File: config.mk
export PLATFORM = asap7
export DESIGN_NAME = ecall_io_responder_flat
export DESIGN_NICKNAME = d
export VERILOG_FILES = /design/src/rtl/ecall_io_responder_if.sv /design/src/rtl/ecall_io_responder.sv /design/src/flat_wrapper.sv
export SDC_FILE = /design/constraint.sdc
export NUM_CORES = 1
export LEC_CHECK = 0
export BUFFER_PORTS_ARGS = -buffer_cell BUFx2_ASAP7_75t_R
export CORE_MARGIN = 2
export CORE_UTILIZATION = 56
export CORNER = TC
export DETAILED_ROUTE_END_ITERATION = 8
export PLACE_DENSITY = 0.82
export SKIP_LAST_GASP = 1
export SYNTH_ARGS = -nofsm -noshare
export SYNTH_HDL_FRONTEND = slang
export SYNTH_SLANG_ARGS = --single-unit
File: constraint.sdc
# times in ps, capacitances in fF
create_clock -name clk -period 410 [get_ports clk]
set_clock_uncertainty 15 [all_clocks]
set_input_delay 82 -clock clk [delete_from_list [all_inputs] [get_ports clk]]
set_output_delay 82 -clock clk [all_outputs]
set_load 0.5 [all_outputs]
File: src/rtl/ecall_io_responder_if.sv
// Board-side ecall handshake bundle between the core/board pins and the responder.
// The master side drives the request and raw board inputs. The slave side returns the release strobe and the captured word.
interface ecall_io_responder_if #(
    parameter int DATA_W = 16
);
    logic              ecall_req;
    logic              ecall_is_input;
    logic [DATA_W-1:0] switches;
    logic              confirm_btn;
    logic              continue_pulse;
    logic [31:0]       io_data;
    logic              io_valid;
    logic              wait_led;
    logic              busy;

    modport master (
        output ecall_req, ecall_is_input, switches, confirm_btn,
        input  continue_pulse, io_data, io_valid, wait_led, busy
    );

    modport slave (
        input  ecall_req, ecall_is_input, switches, confirm_btn,
        output continue_pulse, io_data, io_valid, wait_led, busy
    );
endinterface

File: src/rtl/ecall_io_responder.sv
// Debounces the confirm button and samples the switches while the core stalls in an ecall.
// It then releases the core with a one-cycle continue pulse and holds the captured switch word.
module ecall_io_responder #(
    parameter int DEBOUNCE_CYCLES = 230000,
    parameter int DATA_W          = 16
) (
    input  logic                 clk,
    input  logic                 reset,
    ecall_io_responder_if.slave  bus
);
    localparam int CNT_W = (DEBOUNCE_CYCLES > 1) ? $clog2(DEBOUNCE_CYCLES) : 1;

    typedef enum logic [2:0] {
        IDLE,
        WAIT_RELEASE,
        ARMED,
        ACK,
        WAIT_DROP
    } state_t;

    state_t             state_q, state_d;
    logic               btn_sync_p0, btn_sync_p1;
    logic [DATA_W-1:0]  sw_sync_p0, sw_sync_p1;
    logic [CNT_W-1:0]   db_cnt;
    logic               btn_db, btn_db_prev;
    logic               press;
    logic               capture;
    logic [31:0]        io_data_q;
    logic               io_valid_q;

    // Stage p0/p1: two-flop synchronizers for the asynchronous board inputs
    always_ff @(posedge clk or negedge reset) begin
        if (!reset) begin
            btn_sync_p0 <= 1'b0;
            btn_sync_p1 <= 1'b0;
            sw_sync_p0  <= '0;
            sw_sync_p1  <= '0;
        end else begin
            btn_sync_p0 <= bus.confirm_btn;
            btn_sync_p1 <= btn_sync_p0;
            sw_sync_p0  <= bus.switches;
            sw_sync_p1  <= sw_sync_p0;
        end
    end

    // A new level must persist for DEBOUNCE_CYCLES consecutive cycles before btn_db follows it
    always_ff @(posedge clk or negedge reset) begin
        if (!reset) begin
            db_cnt      <= '0;
            btn_db      <= 1'b0;
            btn_db_prev <= 1'b0;
        end else begin
            btn_db_prev <= btn_db;
            if (btn_sync_p1 != btn_db) begin
                if (db_cnt == CNT_W'(DEBOUNCE_CYCLES - 1)) begin
                    btn_db <= ~btn_db;
                    db_cnt <= '0;
                end else begin
                    db_cnt <= db_cnt + CNT_W'(1);
                end
            end else begin
                db_cnt <= '0;
            end
        end
    end

    assign press = btn_db & ~btn_db_prev;

    always_ff @(posedge clk or negedge reset) begin
        if (!reset) begin
            state_q <= IDLE;
        end else begin
            state_q <= state_d;
        end
    end

    // A dropped request always takes priority over a coincident press
    always_comb begin
        state_d = state_q;
        capture = 1'b0;
        case (state_q)
            IDLE: begin
                if (bus.ecall_req) begin
                    state_d = btn_db ? WAIT_RELEASE : ARMED;
                end
            end
            WAIT_RELEASE: begin
                if (!bus.ecall_req) begin
                    state_d = IDLE;
                end else if (!btn_db) begin
                    state_d = ARMED;
                end
            end
            ARMED: begin
                if (!bus.ecall_req) begin
                    state_d = IDLE;
                end else if (press) begin
                    state_d = ACK;
                    capture = 1'b1;
                end
            end
            ACK: begin
                state_d = WAIT_DROP;
            end
            WAIT_DROP: begin
                if (!bus.ecall_req) begin
                    state_d = IDLE;
                end
            end
            default: begin
                state_d = IDLE;
            end
        endcase
    end

    always_ff @(posedge clk or negedge reset) begin
        if (!reset) begin
            io_data_q  <= '0;
            io_valid_q <= 1'b0;
        end else begin
            if (capture && bus.ecall_is_input) begin
                io_data_q  <= 32'(sw_sync_p1);
                io_valid_q <= 1'b1;
            end else if (state_d == IDLE) begin
                io_valid_q <= 1'b0;
            end
        end
    end

    assign bus.continue_pulse = (state_q == ACK);
    assign bus.io_data        = io_data_q;
    assign bus.io_valid       = io_valid_q;
    assign bus.wait_led       = (state_q == ARMED) && bus.ecall_is_input;
    assign bus.busy           = (state_q != IDLE);
endmodule

File: src/flat_wrapper.sv
// flat-port wrapper written by rule: the top's interface ports become plain ports
module ecall_io_responder_flat 
#(
    parameter int DEBOUNCE_CYCLES = 230000,
    parameter int DATA_W          = 16
)
  (clk, reset, bus_ecall_req, bus_ecall_is_input, bus_switches, bus_confirm_btn, bus_continue_pulse, bus_io_data, bus_io_valid, bus_wait_led, bus_busy);
  ecall_io_responder_if #(.DATA_W(DATA_W)) bus_i ();
  input  logic clk;
  input  logic reset;
  input wire logic [$bits(bus_i.ecall_req)-1:0] bus_ecall_req;
  input wire logic [$bits(bus_i.ecall_is_input)-1:0] bus_ecall_is_input;
  input wire logic [$bits(bus_i.switches)-1:0] bus_switches;
  input wire logic [$bits(bus_i.confirm_btn)-1:0] bus_confirm_btn;
  output wire logic [$bits(bus_i.continue_pulse)-1:0] bus_continue_pulse;
  output wire logic [$bits(bus_i.io_data)-1:0] bus_io_data;
  output wire logic [$bits(bus_i.io_valid)-1:0] bus_io_valid;
  output wire logic [$bits(bus_i.wait_led)-1:0] bus_wait_led;
  output wire logic [$bits(bus_i.busy)-1:0] bus_busy;
  assign bus_i.ecall_req = bus_ecall_req;
  assign bus_i.ecall_is_input = bus_ecall_is_input;
  assign bus_i.switches = bus_switches;
  assign bus_i.confirm_btn = bus_confirm_btn;
  assign bus_continue_pulse = bus_i.continue_pulse;
  assign bus_io_data = bus_i.io_data;
  assign bus_io_valid = bus_i.io_valid;
  assign bus_wait_led = bus_i.wait_led;
  assign bus_busy = bus_i.busy;
  ecall_io_responder #(.DEBOUNCE_CYCLES(DEBOUNCE_CYCLES), .DATA_W(DATA_W)) u_core (.clk(clk), .reset(reset), .bus(bus_i));
endmodule
==> results of run 1 <==
routing by layer:
| layer | up-vias | track usage | routed length [um] |
|---|---|---|---|
| M4 | 51 | 0.0268 | 76 |
| M6 | 0 | 0 | 0 |
| M3 | 172 | 0.116 | 379 |
| M5 | 0 | 0.0287 | 49 |
| M2 | 1429 | 0.110 | 225 |
| M7 | - | 0 | 0 |
| M1 | 999 | - | - |
state kept, by name, indices dropped and copies added (netlist names):
register,count
u_core.btn_sync_p0,1
u_core.state_q,3
u_core.bus.io_valid,1
u_core.sw_sync_p1,16
u_core.sw_sync_p0,16
u_core.btn_db,1
u_core.btn_db_prev,1
u_core.btn_sync_p1,1
u_core.db_cnt,18
u_core.bus.io_data,16
power by group through the flow:
stage	clock network [W]	logic (W)	registers, W
after detailed placement	0	0.0000205	0.000169
after global routing	0.000133	0.0000258	0.000163
final	0.000124	0.0000238	0.000163
after global placement	0	0.0000202	0.000168
after floorplan	0	0.0000143	0.000168
after CTS	0.000126	0.0000234	0.000163
worst paths after layout:
kind                       depth (start not counted)            startpoint                     to
max                                                3     u_core.state_q[1]           bus_wait_led
min                                                2      bus_switches[10]  u_core.sw_sync_p0[10]
max reg2reg                                        4     u_core.state_q[1]  u_core.bus.io_data[1]
min reg2reg                                        1  u_core.sw_sync_p0[5]   u_core.sw_sync_p1[5]
max in group asynchronous                          2                 reset   u_core.sw_sync_p0[4]
min in group asynchronous                          1                 reset   u_core.sw_sync_p1[8]
synth_stat cells, types with 3 or more instances:
cell type    instances
AND2x2               5
OR5x1                6
AOI21x1             16
XOR2x2               4
OR3x1                7
OR2x2                4
BUFx2               22
DFFASRHQNx1         74
AND3x1              31
OR4x1                6
NAND2x1              9
OAI21x1              5
INVx1               44
AND4x1               3
AO21x1               3
OA21x2               4
metrics by stage:
step                cells  area (um^2)  hold slack [ps]   util  power, W
finish                460         53.4             13.3  0.706  0.000311
global route          460         53.4             6.17  0.706  0.000322
CTS                   460         53.4             11.9  0.706  0.000312
detailed placement    428         50.7             32.0  0.671  0.000189
global placement      428         50.7             31.8  0.671  0.000189
floorplan             345         47.4             31.6      -  0.000182
worst max-delay path, stage by stage (launching register included):
cell         delay [ps]
DFFASRHQNx1          83
INVx1                25
AND4x1               64
BUFx2                33
cell families (layout without fill, tap and decap cells):
| kind of cell | count (synthesis) | after routing | synth area share |
|---|---|---|---|
| AOI/OAI and AO/OA | 33 | 33 | 0.0901 |
| DFF | 74 | 74 | 0.645 |
| and+or+nand+nor | 75 | 75 | 0.162 |
| other | 2 | 90 | 0.00201 |
| buffers and inverters | 69 | 120 | 0.0865 |
| xor gates and xnor gates | 4 | 4 | 0.0147 |
layout make-up:
class	count	area, um^2	share of cell area
flip-flops and latches	74	28.1	0.526
tie cells	90	3.94	0.0738
repair buffers	60	4.48	0.0839
multi-input cells	112	11.6	0.217
inverters	45	1.98	0.0371
clock inverters	1	0.0729	0.00137
clock buffers	14	1.39	0.0259
well taps	64	1.87	0.0350
==> results.sh, run 1 <==
export IMPL_power_frac_seq=0.525
export IMPL_ys_seq_area_frac=0.645
export IMPL_vdd_ir_drop_max_mv=1.51
export IMPL_wl_per_cell_um=1.59
export IMPL_max_slew_margin=0.462
export IMPL_grt_max_degree=39
export IMPL_antennaDiodeCount=0
export IMPL_drcViolationCount=0
export IMPL_path_max_fanout=11
export IMPL_r2r_slack_ps=93
export IMPL_fmax_mhz=2710
export IMPL_yosys_warnings=1
export IMPL_leakage_nw=34.1
export IMPL_track_usage=0.0573
export IMPL_drt_first_pass_iters=4
export IMPL_internal_power_w=0.000225
export IMPL_drt_iter0_drc=112
export IMPL_cp_data_arrival_time_ps=271
export IMPL_syn_area_um2=43.5
export IMPL_cts_root_buf="BUFx2"
export IMPL_synth_top_cells_by_area="DFFASRHQNx1 (64%), AND3x1 (6.2%), INVx1 (4.4%), AOI21x1 (4.3%), BUFx2 (3.7%)"
export IMPL_cts_tree="built"
export IMPL_rows=32
export IMPL_timing_max_transition_violations_final=0
export IMPL_dp_slack_ps=107
export IMPL_hold_path_class="in -> reg"
export IMPL_netlist_instances=257
export IMPL_ys_types=26
export IMPL_hold_viol_final=0
export IMPL_io_pins=57
export IMPL_drt_total_wl_um=730
export IMPL_die_w_um=12.8
export IMPL_synth_top_area_frac=0.645
export IMPL_power_frac_clock=0.399
export IMPL_hpwlAfterDp_um=557
export IMPL_post_route_period_util=0.898
export IMPL_ys_flop_type="DFFASRHQNx1"
export IMPL_portBuffers=40
export IMPL_swShare=0.277
export IMPL_comb_power_share=0.077
export IMPL_place_gp_congestion=0.574
export IMPL_cellPowerDensity_nw_per_um2=5830
export IMPL_grt_pass1_vias=2562
export IMPL_core_um2=75.6
export IMPL_nFillCells=371
export IMPL_cts_resized=0
export IMPL_finalCriticalPeriod_ps=368
export IMPL_critPathLaunchType="flop"
export IMPL_grt_overflow=0
export IMPL_grt_first_pass_wirelength_um=1220
export IMPL_setup_slack_ps=41.7
export IMPL_die_area_um2=164
export IMPL_htree_levels=3
export IMPL_clkLatencyLatePin_ps=64
export IMPL_final_layout_size_suffix_gt1_frac=0.245
export IMPL_setup_violations_final=0
export IMPL_fin_tns_setup_ps=0
export IMPL_maxCapViolations=0
export IMPL_numCtsBuffers=9
export IMPL_async_flop_share=1.00
export IMPL_antenna_left=0
export IMPL_postCtsSetupBuffers=0
export IMPL_clk_pin_slew_ps=37
export IMPL_route_vias_total=2651
export IMPL_cts_sinks=74
export IMPL_end_kind="output pin"
export IMPL_synth_area_leader_cell="DFFASRHQNx1"
export IMPL_area_growth_pct=22.7
export IMPL_status="finished, final reports clean"
export IMPL_rsz0062_at_grt="false"
export IMPL_critical_path_class="reg -> out"
export IMPL_cts_max_path_buffers=2
export IMPL_final_cell_mix="DFFASRHQNx1 (74), TIEHIx1 (74), BUFx2 (68)"
export IMPL_start_util=0.576
export IMPL_ctsHoldBuffers=17
export IMPL_nets=413
export IMPL_ys_ff_latch=74
export IMPL_switchingPower_w=0.0000863
export IMPL_cp_required_ps=313
export IMPL_die_h_um=12.8
export IMPL_syn_avg_cell_area_um2=0.169
export IMPL_viasPerCell=5.76
export IMPL_tightest_slew_ps=172
Note: power is estimated with default switching activity, not from simulation.
==> run 2: changes to the inputs <==
MAX_ROUTING_LAYER = M5   (was default)
==> run 2 against run 1 <==
  * Critical path type unchanged
  * Die area is the same
  * Final cell count up 0.22%
  * Combinational power about the same
  * Setup slack gained 1.6 ps
  * Utilization grew 0.31 points
==> results.sh, run 2 (same netlist as run 1, synthesis figures left out) <==
export IMPL_status="finished, final reports clean"
export IMPL_cp_cell_sequence="INVx1, AND4x1, BUFx2"
export IMPL_hold_path_class="in -> reg"
export IMPL_critical_path_class="reg -> out"
export IMPL_track_usage=0.0738
export IMPL_clkLatencyLatePin_ps=64
export IMPL_leakage_nw=34.5
export IMPL_place_gp_congestion=0.626
export IMPL_postCtsSetupBuffers=0
export IMPL_cts_max_path_buffers=2
export IMPL_timing_max_transition_violations_final=0
export IMPL_tightest_slew_ps=170
export IMPL_max_slew_margin=0.469
export IMPL_clk_pin_slew_ps=38
export IMPL_maxCapViolations=0
export IMPL_final_cell_mix="DFFASRHQNx1 (74), TIEHIx1 (74), BUFx2 (67)"
export IMPL_die_h_um=12.8
export IMPL_cp_slowest_cell="DFFASRHQNx1"
export IMPL_register_area_um2=28.1
export IMPL_hpwlAfterDp_um=548
export IMPL_cellPowerDensity_nw_per_um2=6050
export IMPL_grt_overflow=0
export IMPL_rsz0062_at_grt="false"
export IMPL_wl_per_cell_um=1.57
export IMPL_dp_cells=428
export IMPL_r2r_slack_ps=99
export IMPL_route_vias_total=2631
export IMPL_die_area_um2=164
export IMPL_htree_levels=3
export IMPL_path_max_fanout=11
export IMPL_cp_data_arrival_time_ps=270
export IMPL_die_w_um=12.8
export IMPL_fmax_mhz=2730
export IMPL_drt_first_pass_iters=3
export IMPL_final_layout_size_suffix_gt1_frac=0.247
export IMPL_cpPeakStageDelay_ps=82
export IMPL_multi_input_area_um2=11.6
export IMPL_antennaDiodeCount=0
export IMPL_hold_ws_ps=12.6
export IMPL_drt_total_wl_um=723
export IMPL_grtUsagem4=0.0225
export IMPL_hold_start="bus_switches[10]"
export IMPL_r2r_start="u_core.db_cnt[0]"
export IMPL_place_area_um2=50.7
export IMPL_grt_first_pass_wirelength_um=1210
export IMPL_stdcell_area_um2=53.6
export IMPL_r2r_end="u_core.db_cnt[10]"
export IMPL_largest_reg_flops=18
export IMPL_start_util=0.576
export IMPL_holdPathStages=2
export IMPL_use_m3=0.115
export IMPL_regMostFlops="u_core.db_cnt"
export IMPL_fin_tns_setup_ps=0
export IMPL_cts_root_buf="BUFx2"
export IMPL_holdPathEnd="u_core.sw_sync_p0[10]"
export IMPL_vdd_ir_drop_max_mv=1.81
export IMPL_drt_iter0_drc=103
export IMPL_cp_required_ps=313
export IMPL_core_um2=75.6
export IMPL_grt_max_degree=39
export IMPL_post_route_period_util=0.894
export IMPL_io_pins=57
export IMPL_instances_no_fill=461
export IMPL_drcViolationCount=0
export IMPL_numCtsBuffers=9
export IMPL_critPathLaunchType="flop"
export IMPL_power_w=0.000325
export IMPL_ff2ff_path_depth=4
export IMPL_setup_violations_final=0
export IMPL_end_kind="output pin"
export IMPL_finalCriticalPeriod_ps=367
export IMPL_area_growth_pct=23.2
export IMPL_viasPerCell=5.71
export IMPL_cts_sinks=74
export IMPL_antenna_left=0
export IMPL_nets=413
export IMPL_grt_pass1_vias=2626
export IMPL_top_usage_layer="M3"
export IMPL_cts_tree="built"
export IMPL_nFillCells=372
export IMPL_rows=32
export IMPL_portBuffers=40
export IMPL_hold_viol_final=0
export IMPL_gr_usage_m2=0.108
[run 2: worst max path at each step]
| stage | start | end | slack, ps |
|---|---|---|---|
| after detailed placement | u_core.state_q[1] | u_core.bus.io_data[1] | 106 |
| after floorplan | u_core.db_cnt[0] | u_core.db_cnt[10] | 115 |
| after global routing | u_core.state_q[1] | bus_wait_led | 30 |
| final | u_core.state_q[1] | bus_wait_led | 43 |
| after CTS | u_core.state_q[1] | bus_wait_led | 42 |
| after global placement | u_core.db_cnt[0] | u_core.db_cnt[10] | 111 |
[run 2: through the flow]
stage / worst slack (ps) / util
after floorplan: 115 / -
after global placement: 111 / 0.671
after detailed placement: 106 / 0.671
after CTS: 41.9 / 0.709
after global routing: 29.9 / 0.709
final: 43.3 / 0.709
[run 2: routing by layer]
metal  vias to the layer above  part of all wire  routed length [um]
M4                          47             0.086                  62
M5                           0             0.077                  56
M1                        1000                 -                   -
M3                         156              0.51                 368
M2                        1428              0.33                 235
M6                           0                 0                   0
M7                           -                 0                   0
[run 2: area by class of cell]
cell class	instances	share of cell area
Sequential cell	74	0.523
Multi-Input combinational cell	112	0.216
Timing Repair Buffer	60	0.0835
Tie cell	90	0.0734
Inverter	45	0.0370
Tap cell	64	0.0348
Clock buffer	14	0.0283
Clock inverter	2	0.00326
[run 2: critical path: cells and delay by family, from the launching register on]
family | cells | cell delay (ps)
AND/OR/NAND/NOR | 1 | 65
flip-flops | 1 | 82
buffers and inverters | 2 | 59
[run 2: what timing repair did]
item | 4_1_cts | 5_1_grt
resized for setup | 0 | 0
hold buffers | 17 | 0
hold endpoints to repair | 17 | 0
[run 2: report_power, final]
group,internal (W),leakage (nW),switching (W)
Sequential,0.000160,12.9,0.00000305
Combinational,0.00000864,19.5,0.0000152
Clock,0.0000652,2.05,0.0000724
